===== config.mk =====
export PLATFORM = ihp-sg13g2
export DESIGN_NAME = stb_uinst_arb
export DESIGN_NICKNAME = d
export VERILOG_FILES = /design/src/rtl/stb_uinst_arb.sv
export SDC_FILE = /design/constraint.sdc
export NUM_CORES = 1
export LEC_CHECK = 0
export ABC_AREA = 0
export BUFFER_PORTS_ARGS = -buffer_cell sg13g2_buf_2
export CORE_MARGIN = 20
export CORE_UTILIZATION = 48
export CTS_BUF_LIST = sg13g2_buf_4 sg13g2_buf_8
export DETAILED_ROUTE_END_ITERATION = 10
export MAX_ROUTING_LAYER = Metal4
export PLACE_DENSITY = 0.84
export SLEW_MARGIN = 30
export SYNTH_ARGS = -nofsm -noshare
export SYNTH_HDL_FRONTEND = slang
export SYNTH_SLANG_ARGS = --single-unit

===== constraint.sdc =====
create_clock -name clk -period 2.5 [get_ports clk]
set_clock_uncertainty 0.2 [all_clocks]
set_input_delay 0.625 -clock clk [delete_from_list [all_inputs] [get_ports clk]]
set_output_delay 0.625 -clock clk [all_outputs]
set_load 0.02 [all_outputs]

===== src/rtl/stb_uinst_arb.sv =====
// Round-robin arbiter that shares one stb_shell micro-instruction port between N_REQ requesters.
// Issues one aligned instruction at a time as a single-cycle pulse and tracks it to completion.
module stb_uinst_arb #(
    parameter int unsigned N_REQ          = 4,
    parameter int unsigned ADDR_WIDTH     = 32,
    parameter int unsigned UR_ADDR_WIDTH  = 11,
    parameter int unsigned TIMEOUT_CYCLES = 4096,
    localparam int unsigned PW            = 16 + ADDR_WIDTH + UR_ADDR_WIDTH,
    localparam int unsigned IDW           = (N_REQ > 1) ? $clog2(N_REQ) : 1
) (
    input  logic                     clk,
    input  logic                     rst_n,
    input  logic [N_REQ-1:0]         i_req_valid,
    output logic [N_REQ-1:0]         o_req_ready,
    input  logic [N_REQ*PW-1:0]      i_req_payload,
    output logic                     o_micro_inst_u_valid,
    output logic [5:0]               o_micro_inst_u_smc_strb,
    output logic [3:0]               o_micro_inst_u_byte_strb,
    output logic [1:0]               o_micro_inst_u_brst,
    output logic [ADDR_WIDTH-1:0]    o_micro_inst_u_gr_base_addr,
    output logic [3:0]               o_micro_inst_u_ur_id,
    output logic [UR_ADDR_WIDTH-1:0] o_micro_inst_u_ur_addr,
    input  logic                     i_micro_inst_d_valid,
    input  logic                     i_micro_inst_d_done,
    output logic [N_REQ-1:0]         o_req_done,
    output logic [N_REQ-1:0]         o_req_err,
    output logic                     o_busy,
    output logic [IDW-1:0]           o_grant_id
);

    typedef enum logic [1:0] {StIdle, StIssue, StBusy, StDrain} state_e;

    localparam int unsigned    WDW      = $clog2(TIMEOUT_CYCLES) + 1;
    localparam logic [WDW-1:0] WdogLast = WDW'(TIMEOUT_CYCLES - 1);
    localparam int unsigned    IdOff    = UR_ADDR_WIDTH;
    localparam int unsigned    AddrOff  = UR_ADDR_WIDTH + 4;
    localparam int unsigned    BrstOff  = AddrOff + ADDR_WIDTH;
    localparam int unsigned    ByteOff  = BrstOff + 2;
    localparam int unsigned    SmcOff   = ByteOff + 4;

    state_e               state_q, state_d;
    logic [IDW-1:0]       rr_q, rr_d;
    logic [IDW-1:0]       grant_q, grant_d;
    logic [WDW-1:0]       wdog_q, wdog_d;
    logic [PW-1:0]        inst_q, inst_d;
    logic                 u_valid_q, u_valid_d;
    logic [N_REQ-1:0]     done_q, done_d;
    logic [N_REQ-1:0]     err_q, err_d;

    logic [PW-1:0]        pl_arr [N_REQ];
    logic                 found;
    logic [IDW-1:0]       gsel;
    logic [PW-1:0]        sel_pl;
    logic                 aligned;
    logic                 unused_d_valid;

    // Acceptance handshake is not needed for sequencing; completion alone drives the FSM.
    assign unused_d_valid = i_micro_inst_d_valid;

    for (genvar k = 0; k < N_REQ; k++) begin : g_pl
        assign pl_arr[k] = i_req_payload[k*PW +: PW];
    end

    function automatic logic [IDW-1:0] rot_idx(input logic [IDW-1:0] base,
                                               input int unsigned off);
        return IDW'((32'(base) + off) % N_REQ);
    endfunction

    // First valid requester at or after the rr pointer, wrapping.
    always_comb begin
        found = 1'b0;
        gsel  = '0;
        for (int unsigned i = 0; i < N_REQ; i++) begin
            if (!found && i_req_valid[rot_idx(rr_q, i)]) begin
                found = 1'b1;
                gsel  = rot_idx(rr_q, i);
            end
        end
    end

    assign sel_pl  = pl_arr[gsel];
    assign aligned = (sel_pl[AddrOff +: 4] == 4'h0);

    always_comb begin
        state_d     = state_q;
        rr_d        = rr_q;
        grant_d     = grant_q;
        wdog_d      = wdog_q;
        inst_d      = inst_q;
        u_valid_d   = 1'b0;
        done_d      = '0;
        err_d       = '0;
        o_req_ready = '0;
        case (state_q)
            StIdle: begin
                if (found) begin
                    o_req_ready[gsel] = 1'b1;
                    grant_d           = gsel;
                    rr_d              = (gsel == IDW'(N_REQ - 1)) ? '0 : gsel + 1'b1;
                    if (aligned) begin
                        inst_d    = sel_pl;
                        u_valid_d = 1'b1;
                        state_d   = StIssue;
                    end else begin
                        err_d[gsel] = 1'b1;
                    end
                end
            end
            StIssue: begin
                // Completion seen here is a protocol violation and is dropped.
                state_d = StBusy;
                wdog_d  = '0;
            end
            StBusy: begin
                if (i_micro_inst_d_done) begin
                    done_d[grant_q] = 1'b1;
                    state_d         = StIdle;
                end else if (wdog_q == WdogLast) begin
                    err_d[grant_q] = 1'b1;
                    state_d        = StDrain;
                end else begin
                    wdog_d = wdog_q + 1'b1;
                end
            end
            StDrain: begin
                if (i_micro_inst_d_done) begin
                    state_d = StIdle;
                end
            end
            default: state_d = StIdle;
        endcase
    end

    always_ff @(posedge clk or negedge rst_n) begin
        if (!rst_n) begin
            state_q   <= StIdle;
            rr_q      <= '0;
            grant_q   <= '0;
            wdog_q    <= '0;
            inst_q    <= '0;
            u_valid_q <= 1'b0;
            done_q    <= '0;
            err_q     <= '0;
        end else begin
            state_q   <= state_d;
            rr_q      <= rr_d;
            grant_q   <= grant_d;
            wdog_q    <= wdog_d;
            inst_q    <= inst_d;
            u_valid_q <= u_valid_d;
            done_q    <= done_d;
            err_q     <= err_d;
        end
    end

    assign o_micro_inst_u_valid        = u_valid_q;
    assign o_micro_inst_u_ur_addr      = inst_q[0 +: UR_ADDR_WIDTH];
    assign o_micro_inst_u_ur_id        = inst_q[IdOff +: 4];
    assign o_micro_inst_u_gr_base_addr = inst_q[AddrOff +: ADDR_WIDTH];
    assign o_micro_inst_u_brst         = inst_q[BrstOff +: 2];
    assign o_micro_inst_u_byte_strb    = inst_q[ByteOff +: 4];
    assign o_micro_inst_u_smc_strb     = inst_q[SmcOff +: 6];
    assign o_req_done                  = done_q;
    assign o_req_err                   = err_q;
    assign o_busy                      = (state_q != StIdle);
    assign o_grant_id                  = grant_q;

endmodule


# [Yosys cells after proc, flatten, opt, wreduce, memory -nomap -nowiden]
# Cells that the tools add are included.
[totals] regBits=87 inputBits=244 out_inout_bits=75 word_cells=95
[op_classes] add_sub_neg=5 order_cmp=9 eq_ne=11 n_mux=45 bitwise_logic=1 reduce_logical=16
[op_table] cell="binary-select mux 59 bit (select 2 bit)" n=1
[op_table] cell="two-way mux 59 bit" n=2
[op_table] cell="two-way mux 4 bit" n=8
[op_table] cell="two-way mux 13 bit" n=2
[op_table] cell="case mux 13 bit (2 select lines)" n=1
[op_table] cell="two-way mux 2 bit" n=10
[op_table] cell="< comparator 2 x 3 -> 1 bit, second input constant" n=6
[op_table] cell="adder 13 x 1 -> 13 bit, second input constant" n=1
[op_table] cell="== test 13 x 12 -> 1 bit, second input constant" n=1
[op_table] cell="two-way mux 1 bit" n=13
[op_table] cell="inequality test 2 bit, second input constant" n=5
[op_table] cell="binary-select mux 1 bit (select 2 bit)" n=4
[op_table] cell="case mux 2 bit (4 select lines)" n=1
[op_table] cell="case mux 4 bit (2 select lines)" n=1
[op_table] cell="== test 2 bit, second input constant" n=3
[op_table] cell="AND reduction 3 bit" n=2
[op_table] cell="logical AND 1 bit" n=5
[op_table] cell="adder 2 x 1 -> 2 bit, second input constant" n=2
[op_table] cell="adder 2 bit, second input constant" n=2
[op_table] cell="demux 1 bit (select 2 bit)" n=2
[op_table] cell=">= comparator 2 x 1 -> 1 bit, second input constant" n=2
[op_table] cell="zero test 4 bit" n=1
[op_table] cell="AND reduction 4 bit" n=1
[op_table] cell="nonzero test 2 bit" n=2
[op_table] cell="other kinds (7)" n=9

# [Logic depth before layout (Yosys ltp)]
# Gate-level depths: netlist of the first run.
[depth] ltp_word=20 depth_mapped=10 mapped_depth_nobuf=6

# [Least setup slack after synthesis of the first run]
# Ideal clock, no wire load.
[synth_timing] path_kind="input to register" from="input port i_req_valid[0]" to="register inst_q[32]" setup_time_ps=122 arrival_time_ps=1746 t_required_ps=2178 path_slack_ps=431 path_stages=9 n_path_buf=4 path_cell_list="buf_16 -> nor2b_1 -> o21ai_1 -> nor2b_1 -> buf_1 -> buf_16 -> buf_2 -> mux4_1 -> mux2_1"
[synth_between] elab_chain_cells=18 elab_cells_between_ends=28 classes_between="mux (19); bitwise (1); reduce/logical (8)"
[synth_rtl] element="start, declared" line_no="13" rtl="input logic [N_REQ-1:0] i_req_valid,"
[synth_rtl] element="binary-select mux 1 bit (select 2 bit)" line_no="74" rtl="if (!found && i_req_valid[rot_idx(rr_q, i)]) begin"
[synth_rtl] element="two-way mux 1 bit (implied by the code)" line_no="74"
[synth_rtl] element="two-way mux 1 bit" line_no="74"
[synth_rtl] element="zero test 1 bit" line_no="74"
[synth_rtl] element="logical AND 1 bit" line_no="74"
[synth_rtl] element="two-way mux 1 bit" line_no="74"
[synth_rtl] element="zero test 1 bit" line_no="74"
[synth_rtl] element="logical AND 1 bit" line_no="74"
[synth_rtl] element="two-way mux 1 bit" line_no="74"
[synth_rtl] element="zero test 1 bit" line_no="74"
[synth_rtl] element="logical AND 1 bit" line_no="74"
[synth_rtl] element="two-way mux 2 bit" line_no="74"
[synth_rtl] element="inverter 2 -> 3 bit (implied by the code)" line_no="81" rtl="assign sel_pl = pl_arr[gsel];"
[synth_rtl] element="binary-select mux 59 bit (select 2 bit)" line_no="81"
[synth_rtl] element="two-way mux 59 bit (implied by the code) (2 in series)" line_no="81"
[synth_rtl] element="zero test 4 bit" line_no="82" rtl="assign aligned = (sel_pl[AddrOff +: 4] == 4'h0);"
[synth_rtl] element="AND reduction 3 bit (no source line)"
[synth_rtl] element="end signal, assigned" line_no="149" rtl="inst_q <= inst_d;"
[synth_rtl] element="end, declared" line_no="45" rtl="logic [PW-1:0] inst_q, inst_d;"
# Several ways; a longest one is shown, not always the timed one. The select of a mux whose other input is x is not followed.
# A chain may end at the register's enable or synchronous reset.

# [Final worst setup path of the first run]
[layout_timing] from="input port i_req_valid[0]" to="output port o_req_ready[1]"
[layout_between] elab_chain_cells=18 elab_cells_between_ends=29 classes_between="order compare (2); mux (20); reduce/logical (7)"
[layout_rtl] element="binary-select mux 1 bit (select 2 bit)" line_no="74"
[layout_rtl] element="two-way mux 1 bit (implied by the code)" line_no="74"
[layout_rtl] element="two-way mux 1 bit" line_no="74"
[layout_rtl] element="zero test 1 bit" line_no="74"
[layout_rtl] element="logical AND 1 bit" line_no="74"
[layout_rtl] element="two-way mux 1 bit" line_no="74"
[layout_rtl] element="zero test 1 bit" line_no="74"
[layout_rtl] element="logical AND 1 bit" line_no="74"
[layout_rtl] element="[... 2 more ...]"
[layout_rtl] element="logical AND 1 bit" line_no="74"
[layout_rtl] element="two-way mux 2 bit" line_no="74"
[layout_rtl] element="< comparator 2 x 3 -> 1 bit (implied by the code) or >= comparator 2 x 1 -> 1 bit (tied branches)" line_no="97" rtl="o_req_ready[gsel] = 1'b1;"
[layout_rtl] element="logical AND 1 bit (implied by the code)" line_no="97"
[layout_rtl] element="two-way mux 1 bit (implied by the code)" line_no="97"
[layout_rtl] element="demux 1 bit (select 2 bit)" line_no="97"
[layout_rtl] element="two-way mux 4 bit (*)" line_no="96" rtl="if (found) begin"
[layout_rtl] element="two-way mux 4 bit (*)" line_no="94" rtl="case (state_q)"
[layout_rtl] element="end, declared" line_no="14" rtl="output logic [N_REQ-1:0] o_req_ready,"
# Every way passes the cells marked *; elsewhere a longest branch is shown, timed or not. The select of a mux whose other input is x is not followed.

==> summary.md, run 1 <==
| Metric | Value |
|---|---|
| Final nets | approximately 980 |
| Count of final hold-check violations | 0 |
| Count of antenna-violating nets left after detailed routing | 0 |
| All-Layer GR Usage | about 15% |
| Share of post-route cells with drive strength above 1 | 48.3% |
| Most common cell after layout, fill and taps aside | sg13g2_buf_2 |
| Final Hold Slack | between 0.06 and 0.07 ns |
| Sequential cell area fraction in the yosys report | approximately 44% |
| Final worst path period need | 2.29 ns |
| Data required time at the worst endpoint | roughly 1.7 ns |
| Synthesized cell area | 9690 sq um |
| Area growth from synthesis to layout | 29.6% |
| Core Box Area | ~19,000 sq um |
| Post-detailed-routing wire length | 26,500 um |
| Most frequent cells in the layout | 328 x sg13g2_buf_2, 87 x sg13g2_dfrbpq_1, 62 x sg13g2_mux2_1, 55 x sg13g2_mux4_1, 30 x sg13g2_buf_1 |
| Mux contribution to synthesized area | around 33% |
| Vias in the first global route | about 4.8k |
| Primary FF master, synth | sg13g2_dfrbpq_1 |
| Post-Synthesis Mean Instance Area | between 20 and 30 sq um |
| Reg2Reg Depth | 9 |
| Iteration count of the initial detailed-routing pass | 5 |
| Width of the chip | 182 um |
| Starting DRT DRC Count | between 200 and 300 |
| Xor/xnor share of the synthesized area | 0% |
| Tap cell count | 0 |
| Source-to-sink clock delay at the later pin of the worst-skew pair | between 0.2 and 0.25 ns |
| Number of vias per cell after detailed routing | 6.08 |
| Ports | between 300 and 400 |
| Cell leakage power | 524 nW |
| H-tree level count | 4 |
| Share of the synthesized area in compound gates (AO/OA/AOI/OAI) | 3.67% |
| Worst EP arrival | ~1.5 ns |
| Period utilisation layout | 91.6% |
| DPL Wire Length | between 20,000 and 25,000 um |
| Clock buffer depth | 2 |
| Number of distinct library cells after synthesis | 32 |
| Worst Hold Path Cells | 1 |
| Die footprint | 33,200 sq um |
| Kind of end point of the critical path | output port |
| Count of hold buffers inserted by post-cts repair | 0 |
| Power per standard cell area | ~520 nW/um^2 |
| Number of buffers inserted during clock tree synthesis | 17 |
| Worst-Margin Slew | 0.352 ns |
| Pins over their fanout limit | 1 |
| Congestion Overflow GR | 0 |
| Count of buffers inserted at the top-level ports | between 300 and 400 |
| Finish-stage setup viols | 0 |
| Combinational family with the most area after synthesis | multiplexers |
| TritonCTS clock tree | done |
| Result of the run | finished, violations left |
| Gate Count Post-Synth | 380 |
| Max Freq | between 0.4 and 0.5 GHz |
| Clock transition at the registers of the reported paths | around 0.030 ns |
| Routed len/inst | roughly 36 um |
| Area share of and/or/nand/nor cells after synthesis | 8.78% |
| Post-detailed-route DRC marker count | 0 |
| Total of cells resized after clock tree synthesis | 0 |
| Slew margin rel. | around 86% |
| DR vias | 4,493 |
| Setup repair after global routing missed its margin | no |
| Final antenna diode count | 0 |
| Number of post-CTS setup repair buffers | 0 |
| Count of yosys warnings during synthesis | 1 |
| Initial Utilization | between 50% and 60% |
| Net count after synthesis | about 620 |
| Register bit count reported by yosys | 87 |
| Y dimension of the die | roughly 180 um |
| MaxCap Viol Count | 0 |
| Clock tree root driver cell | sg13g2_buf_8 |
| Final instance count without filler cells | roughly 740 |
| VDD IR max | just over 4 mV |
| Largest net degree at the start of global routing | 17 |
| Post-placement cell count | approximately 700 |
| Initial antenna violation count | 0 |
| Row count | 36 |
| Number of max-slew violations in the final report | 0 |
| Element type at the critical path start | primary input |
| Path type of the worst min-delay path | reg2reg |
| Failing checks | max-fanout violations |
| GPL Wtd Cong | 0.859 |
| First-pass GRT wire length | 38,100 um |
| Crit Path Category | in2out |
| Max Fanout on Critical Path | 7 |
| Summed negative setup slack over all endpoints | 0 ns |
| Sinks on Clock Net | between 80 and 90 |
==> registers in the layout, indices dropped and copies added, names as in the netlist <==
signal                cells
inst_q                   59
wdog_q                   13
o_req_done                4
o_req_err                 4
o_grant_id                2
rr_q                      2
state_q                   2
o_micro_inst_u_valid      1
==> worst paths after layout <==
kind / from / end / slack (ns)
setup / recovery: i_req_valid[0] / o_req_ready[1] / 0.21
hold / removal: inst_q[18]$_DFFE_PN0P_ / inst_q[18]$_DFFE_PN0P_ / 0.07
setup reg to reg: rr_q[1]$_DFFE_PN0P_ / inst_q[27]$_DFFE_PN0P_ / 0.46
hold reg to reg: inst_q[18]$_DFFE_PN0P_ / inst_q[18]$_DFFE_PN0P_ / 0.07
max in group asynchronous: rst_n / inst_q[16]$_DFFE_PN0P_ / 1.12
min in group asynchronous: rst_n / inst_q[44]$_DFFE_PN0P_ / 0.44
==> kinds of logic (layout without fill, tap and decap cells) <==
family / Yosys count / after routing
flip-flops: 87 / 87
multiplexers: 117 / 117
buffers and inverters: 50 / 409
AND/OR/NAND/NOR: 91 / 91
AO/OA/AOI/OAI: 35 / 35
==> metal layers <==
layer	wire length (um)	track usage, %	part of all wire, %
Metal5	0	-	0
Metal4	748	0.310	2.8
Metal3	11600	16.4	44
Metal2	14200	26.4	54
==> report_power, final <==
group	internal [W]	total (W)	switching, W
logic	0.00155	0.00274	0.00119
registers	0.00267	0.00290	0.000226
clock network	0.000505	0.000857	0.000351
total	0.00472	0.00649	0.00177
==> synth_stat cells (3+ instances only) <==
cell | count | area, sq um
sg13g2_dfrbpq_1 | 87 | 4260
sg13g2_mux2_1 | 62 | 1120
sg13g2_mux4_1 | 55 | 2100
sg13g2_inv_1 | 17 | 92.5
sg13g2_o21ai_1 | 16 | 145
sg13g2_and2_1 | 15 | 136
sg13g2_buf_16 | 14 | 635
sg13g2_nor2b_1 | 12 | 109
sg13g2_a21oi_1 | 11 | 99.8
sg13g2_nand2_1 | 11 | 79.8
sg13g2_nor2_1 | 9 | 65.3
sg13g2_nand2b_1 | 8 | 72.6
sg13g2_nand3_1 | 8 | 72.6
sg13g2_buf_1 | 7 | 50.8
sg13g2_buf_8 | 7 | 165
sg13g2_nor3_1 | 6 | 54.4
sg13g2_nor4_1 | 5 | 54.4
sg13g2_a221oi_1 | 4 | 58.1
sg13g2_nand4_1 | 4 | 43.5
sg13g2_a21o_1 | 3 | 38.1
sg13g2_buf_4 | 3 | 43.5
sg13g2_or2_1 | 3 | 27.2
==> per-stage QoR <==
stage / utilization (%) / total power (W) / area (sq um) / setup slack, ns
2_1_floorplan: - / 0.00508 / 9690 / 0.431
3_3_place_gp: 62.8 / 0.00558 / 12100 / 0.137
3_5_place_dp: 62.8 / 0.00566 / 12100 / 0.0811
4_1_cts: 65.2 / 0.00652 / 12600 / 0.216
5_1_grt: 65.2 / 0.00676 / 12600 / 0.134
6_report: 65.2 / 0.00649 / 12600 / 0.211
==> cell type report <==
type	instances	area, sq um
inverter	17	92.5
timing repair buffer	366	3330
fill	892	6710
multi-input combinational	243	4430
clock buffer	17	401
clock inverter	9	49.0
sequential	87	4260
==> critical path, cell delays in order <==
cell,delay (ns)
sg13g2_buf_2,0.09
sg13g2_buf_1,0.09
sg13g2_a21o_1,0.12
sg13g2_a221oi_1,0.19
sg13g2_buf_1,0.14
sg13g2_and2_1,0.10
sg13g2_buf_2,0.11
No activity file was read; power rests on OpenSTA's default activity.
==> inputs of run 2 (changes only) <==
--- a/config.mk
+++ b/config.mk
@@ -11,8 +11,10 @@
 export CORE_UTILIZATION = 48
 export CTS_BUF_LIST = sg13g2_buf_4 sg13g2_buf_8
 export DETAILED_ROUTE_END_ITERATION = 10
+export GPL_TIMING_DRIVEN = 0
 export MAX_ROUTING_LAYER = Metal4
 export PLACE_DENSITY = 0.84
+export SETUP_SLACK_MARGIN = 0.3
 export SLEW_MARGIN = 30
 export SYNTH_ARGS = -nofsm -noshare
 export SYNTH_HDL_FRONTEND = slang
==> run 2 against run 1 <==
The run still ends with max-fanout violations unresolved. Maximum frequency down 3.6%. Clock power up 2%. Count of clock-buffer cells in the layout unchanged. Critical endpoint is now rr_q[1]$_DFFE_PN0P_. First-iteration DRC count up 54%. Largest power group is now combinational cells. Highest routed layer unchanged. Critical path type is now in2reg. Sequential share of layout area down 2.8 points. Critical path depth up 13.
==> summary.md, run 2 (same netlist as run 1, synthesis figures left out) <==
| Metric | Value |
|---|---|
| Path type of the worst min-delay path | reg2reg |
| Reg2reg start | rr_q[1]$_DFFE_PN0P_ |
| Final antenna diode count | 0 |
| Cell leakage power | between 400 and 500 nW |
| Clock buffer depth | 2 |
| Count of buffers inserted at the top-level ports | between 300 and 400 |
| Period utilisation layout | around 95% |
| Width of the chip | around 180 um |
| Element type at the critical path start | primary input |
| Number of max-slew violations in the final report | 0 |
| Count of antenna-violating nets left after detailed routing | 0 |
| Metal4 Routed Length | 985 um |
| Setup repair after global routing missed its margin | yes |
| Final worst path period need | roughly 2.4 ns |
| Failing checks | max-fanout violations |
| Share of post-route cells with drive strength above 1 | approximately half |
| Reg2Reg Depth | 19 |
| Sinks on Clock Net | between 80 and 90 |
| Result of the run | finished, violations left |
| All-Layer GR Usage | around 15% |
| Kind of end point of the critical path | flop |
| Pins over their fanout limit | 1 |
| Number of buffers inserted during clock tree synthesis | 17 |
| Sw Ratio | between 20 and 30% |
| MaxCap Viol Count | 0 |
| Core Box Area | between 15,000 and 20,000 sq um |
| CP Capture Point | rr_q[1]$_DFFE_PN0P_ |
| Data required time at the worst endpoint | 2.39 ns |
| H-tree level count | 4 |
| Comb power frac | about 47% |
| Starting DRT DRC Count | around 450 |
| Clock network fraction of design power | approximately 12% |
| Area growth from synthesis to layout | 41.2% |
| Slew margin rel. | between 80% and 90% |
| Max Fanout on Critical Path | 6 |
| Final nets | about 1k |
| Source-to-sink clock delay at the later pin of the worst-skew pair | 0.23 ns |
| Final Hold Slack | around 0.078 ns |
| Worst setup path start | i_req_valid[0] |
| Iteration count of the initial detailed-routing pass | 5 |
| Clock tree root driver cell | sg13g2_buf_8 |
| End of the worst register-to-register path | rr_q[1]$_DFFE_PN0P_ |
| Crit Path Category | in2reg |
| Count of final hold-check violations | 0 |
| Util after Layout | 71.0% |
| WL Metal2 | between 15,000 and 20,000 um |
| Post-detailed-routing wire length | approximately 29,000 um |
| Flip-flop count of the largest register after layout | 59 |
| Sequential share of power | about 41% |
| Number of vias per cell after detailed routing | roughly 6.1 |
| VDD IR max | between 7 and 8 mV |
| TritonCTS clock tree | done |
| DR vias | between 4k and 5k |
| Worst-Margin Slew | 0.263 ns |
| Metal3 layer usage reported by global route | 17.1% |
| Combined area of the multi-input logic cells | approximately 4400 sq um |
| Count of hold buffers inserted by post-cts repair | 0 |
| Global routing's busiest layer | Metal2 |
| Tap cell count | 0 |
| Clock transition at the registers of the reported paths | around 0.03 ns |
| Area used by sequential logic in the layout | 4260 sq um |
| Finish-stage setup viols | 0 |
| First-pass GRT wire length | 39,900 um |
| FF-to-FF setup slack | approximately 0.30 ns |
| Most frequent cells in the layout | 320 x sg13g2_buf_2, 87 x sg13g2_dfrbpq_1, 62 x sg13g2_mux2_1, 57 x sg13g2_buf_1, 55 x sg13g2_mux4_1 |
| Die footprint | roughly 33,000 sq um |
| Worst EP arrival | 2.27 ns |
| Power per standard cell area | between 500 and 600 nW/um^2 |
| Initial Utilization | around 50% |
| Y dimension of the die | 182 um |
| Row count | 36 |
| Switching power | approximately 0.0019 W |
| Congestion Overflow GR | 0 |
| Largest net degree at the start of global routing | 17 |
| GPL Wtd Cong | 0.858 |
| DPL Wire Length | ~24,000 um |
| Metal3 routed WL | 12,400 um |
| Initial antenna violation count | 0 |
| Biggest regs | inst_q: 59 flops, wdog_q: 13 flops |
| Metal2 track demand over resource in global routing | 28.2% |
| Most common cell after layout, fill and taps aside | sg13g2_buf_2 |
| Ports | about 320 |
| Max Freq | about 0.42 GHz |
| Number of inserted filler cells in the final layout | 790 |
| Routed len/inst | 36.4 um |
| Largest register by flop count | inst_q |
| Post-detailed-route DRC marker count | 0 |
| Cell-internal power | 0.00514 W |
| Vias in the first global route | between 5k and 6k |
| Grt Metal4 use | less than 1% |
[run 2: power by group through the flow]
stage	combinational, W	sequential (W)	clock [W]
floorplan	0.00196	0.00312	0
global placement	0.00302	0.00287	0
detailed placement	0.00318	0.00288	0
CTS	0.00323	0.00287	0.000880
global route	0.00348	0.00292	0.000936
finish	0.00332	0.00287	0.000870
[run 2: worst min-delay path by stage]
stage / startpoint / cells past startpoint / end / slack, ns
floorplan: wdog_q[12]$_DFFE_PN0P_ / 2 / wdog_q[12]$_DFFE_PN0P_ / 0.06
global placement: inst_q[16]$_DFFE_PN0P_ / 1 / inst_q[16]$_DFFE_PN0P_ / 0.06
detailed placement: inst_q[18]$_DFFE_PN0P_ / 1 / inst_q[18]$_DFFE_PN0P_ / 0.07
CTS: inst_q[15]$_DFFE_PN0P_ / 1 / inst_q[15]$_DFFE_PN0P_ / 0.08
global route: inst_q[18]$_DFFE_PN0P_ / 1 / inst_q[18]$_DFFE_PN0P_ / 0.09
finish: inst_q[15]$_DFFE_PN0P_ / 1 / inst_q[15]$_DFFE_PN0P_ / 0.08
[run 2: area by class of cell]
cell class                      instances  area share [%]
Multi-Input combinational cell        243            32.4
Timing Repair Buffer                  383            25.7
Clock buffer                           17            2.93
Buffer                                 33            6.77
Inverter                               17           0.676
Clock inverter                          9           0.358
Sequential cell                        87            31.1
[run 2: through the flow]
stage | setup TNS [ns] | total power (W) | std cells | worst slack, ns | instance area [sq um]
floorplan | 0 | 0.00508 | 380 | 0.431 | 9690
global placement | 0 | 0.00589 | 693 | 0.286 | 12500
detailed placement | -21.54 | 0.00606 | 729 | -0.646 | 12800
CTS | 0 | 0.00698 | 771 | 0.300 | 13500
global route | 0 | 0.00734 | 789 | 0.0596 | 13700
finish | 0 | 0.00705 | 789 | 0.126 | 13700
[run 2: timing repair]
| action | in CTS | in global routing |
|---|---|---|
| pin swaps | 1 | 3 |
| hold endpoints to repair | 0 | 0 |
| endpoints found under the setup margin | 62 | 54 |
| setup buffers | 16 | 18 |
| gates resized for setup | 22 | 18 |
[run 2: critical path: stages]
cell	delay (ns)
sg13g2_buf_16	0.06
sg13g2_buf_16	0.07
sg13g2_or2_1	0.11
sg13g2_a221oi_1	0.23
sg13g2_buf_1	0.12
sg13g2_buf_1	0.07
sg13g2_buf_1	0.07
sg13g2_buf_1	0.06
sg13g2_buf_1	0.06
sg13g2_buf_1	0.06
sg13g2_buf_1	0.08
sg13g2_buf_1	0.08
sg13g2_buf_1	0.07
sg13g2_buf_1	0.06
sg13g2_buf_1	0.06
sg13g2_buf_1	0.07
sg13g2_buf_1	0.09
sg13g2_buf_1	0.08
sg13g2_o21ai_1	0.08
sg13g2_o21ai_1	0.06
[run 2: metal layers]
layer,vias up,share of wire [%]
Metal1,2362,-
Metal2,2271,53
Metal3,175,43
Metal4,0,3.4
Metal5,-,0
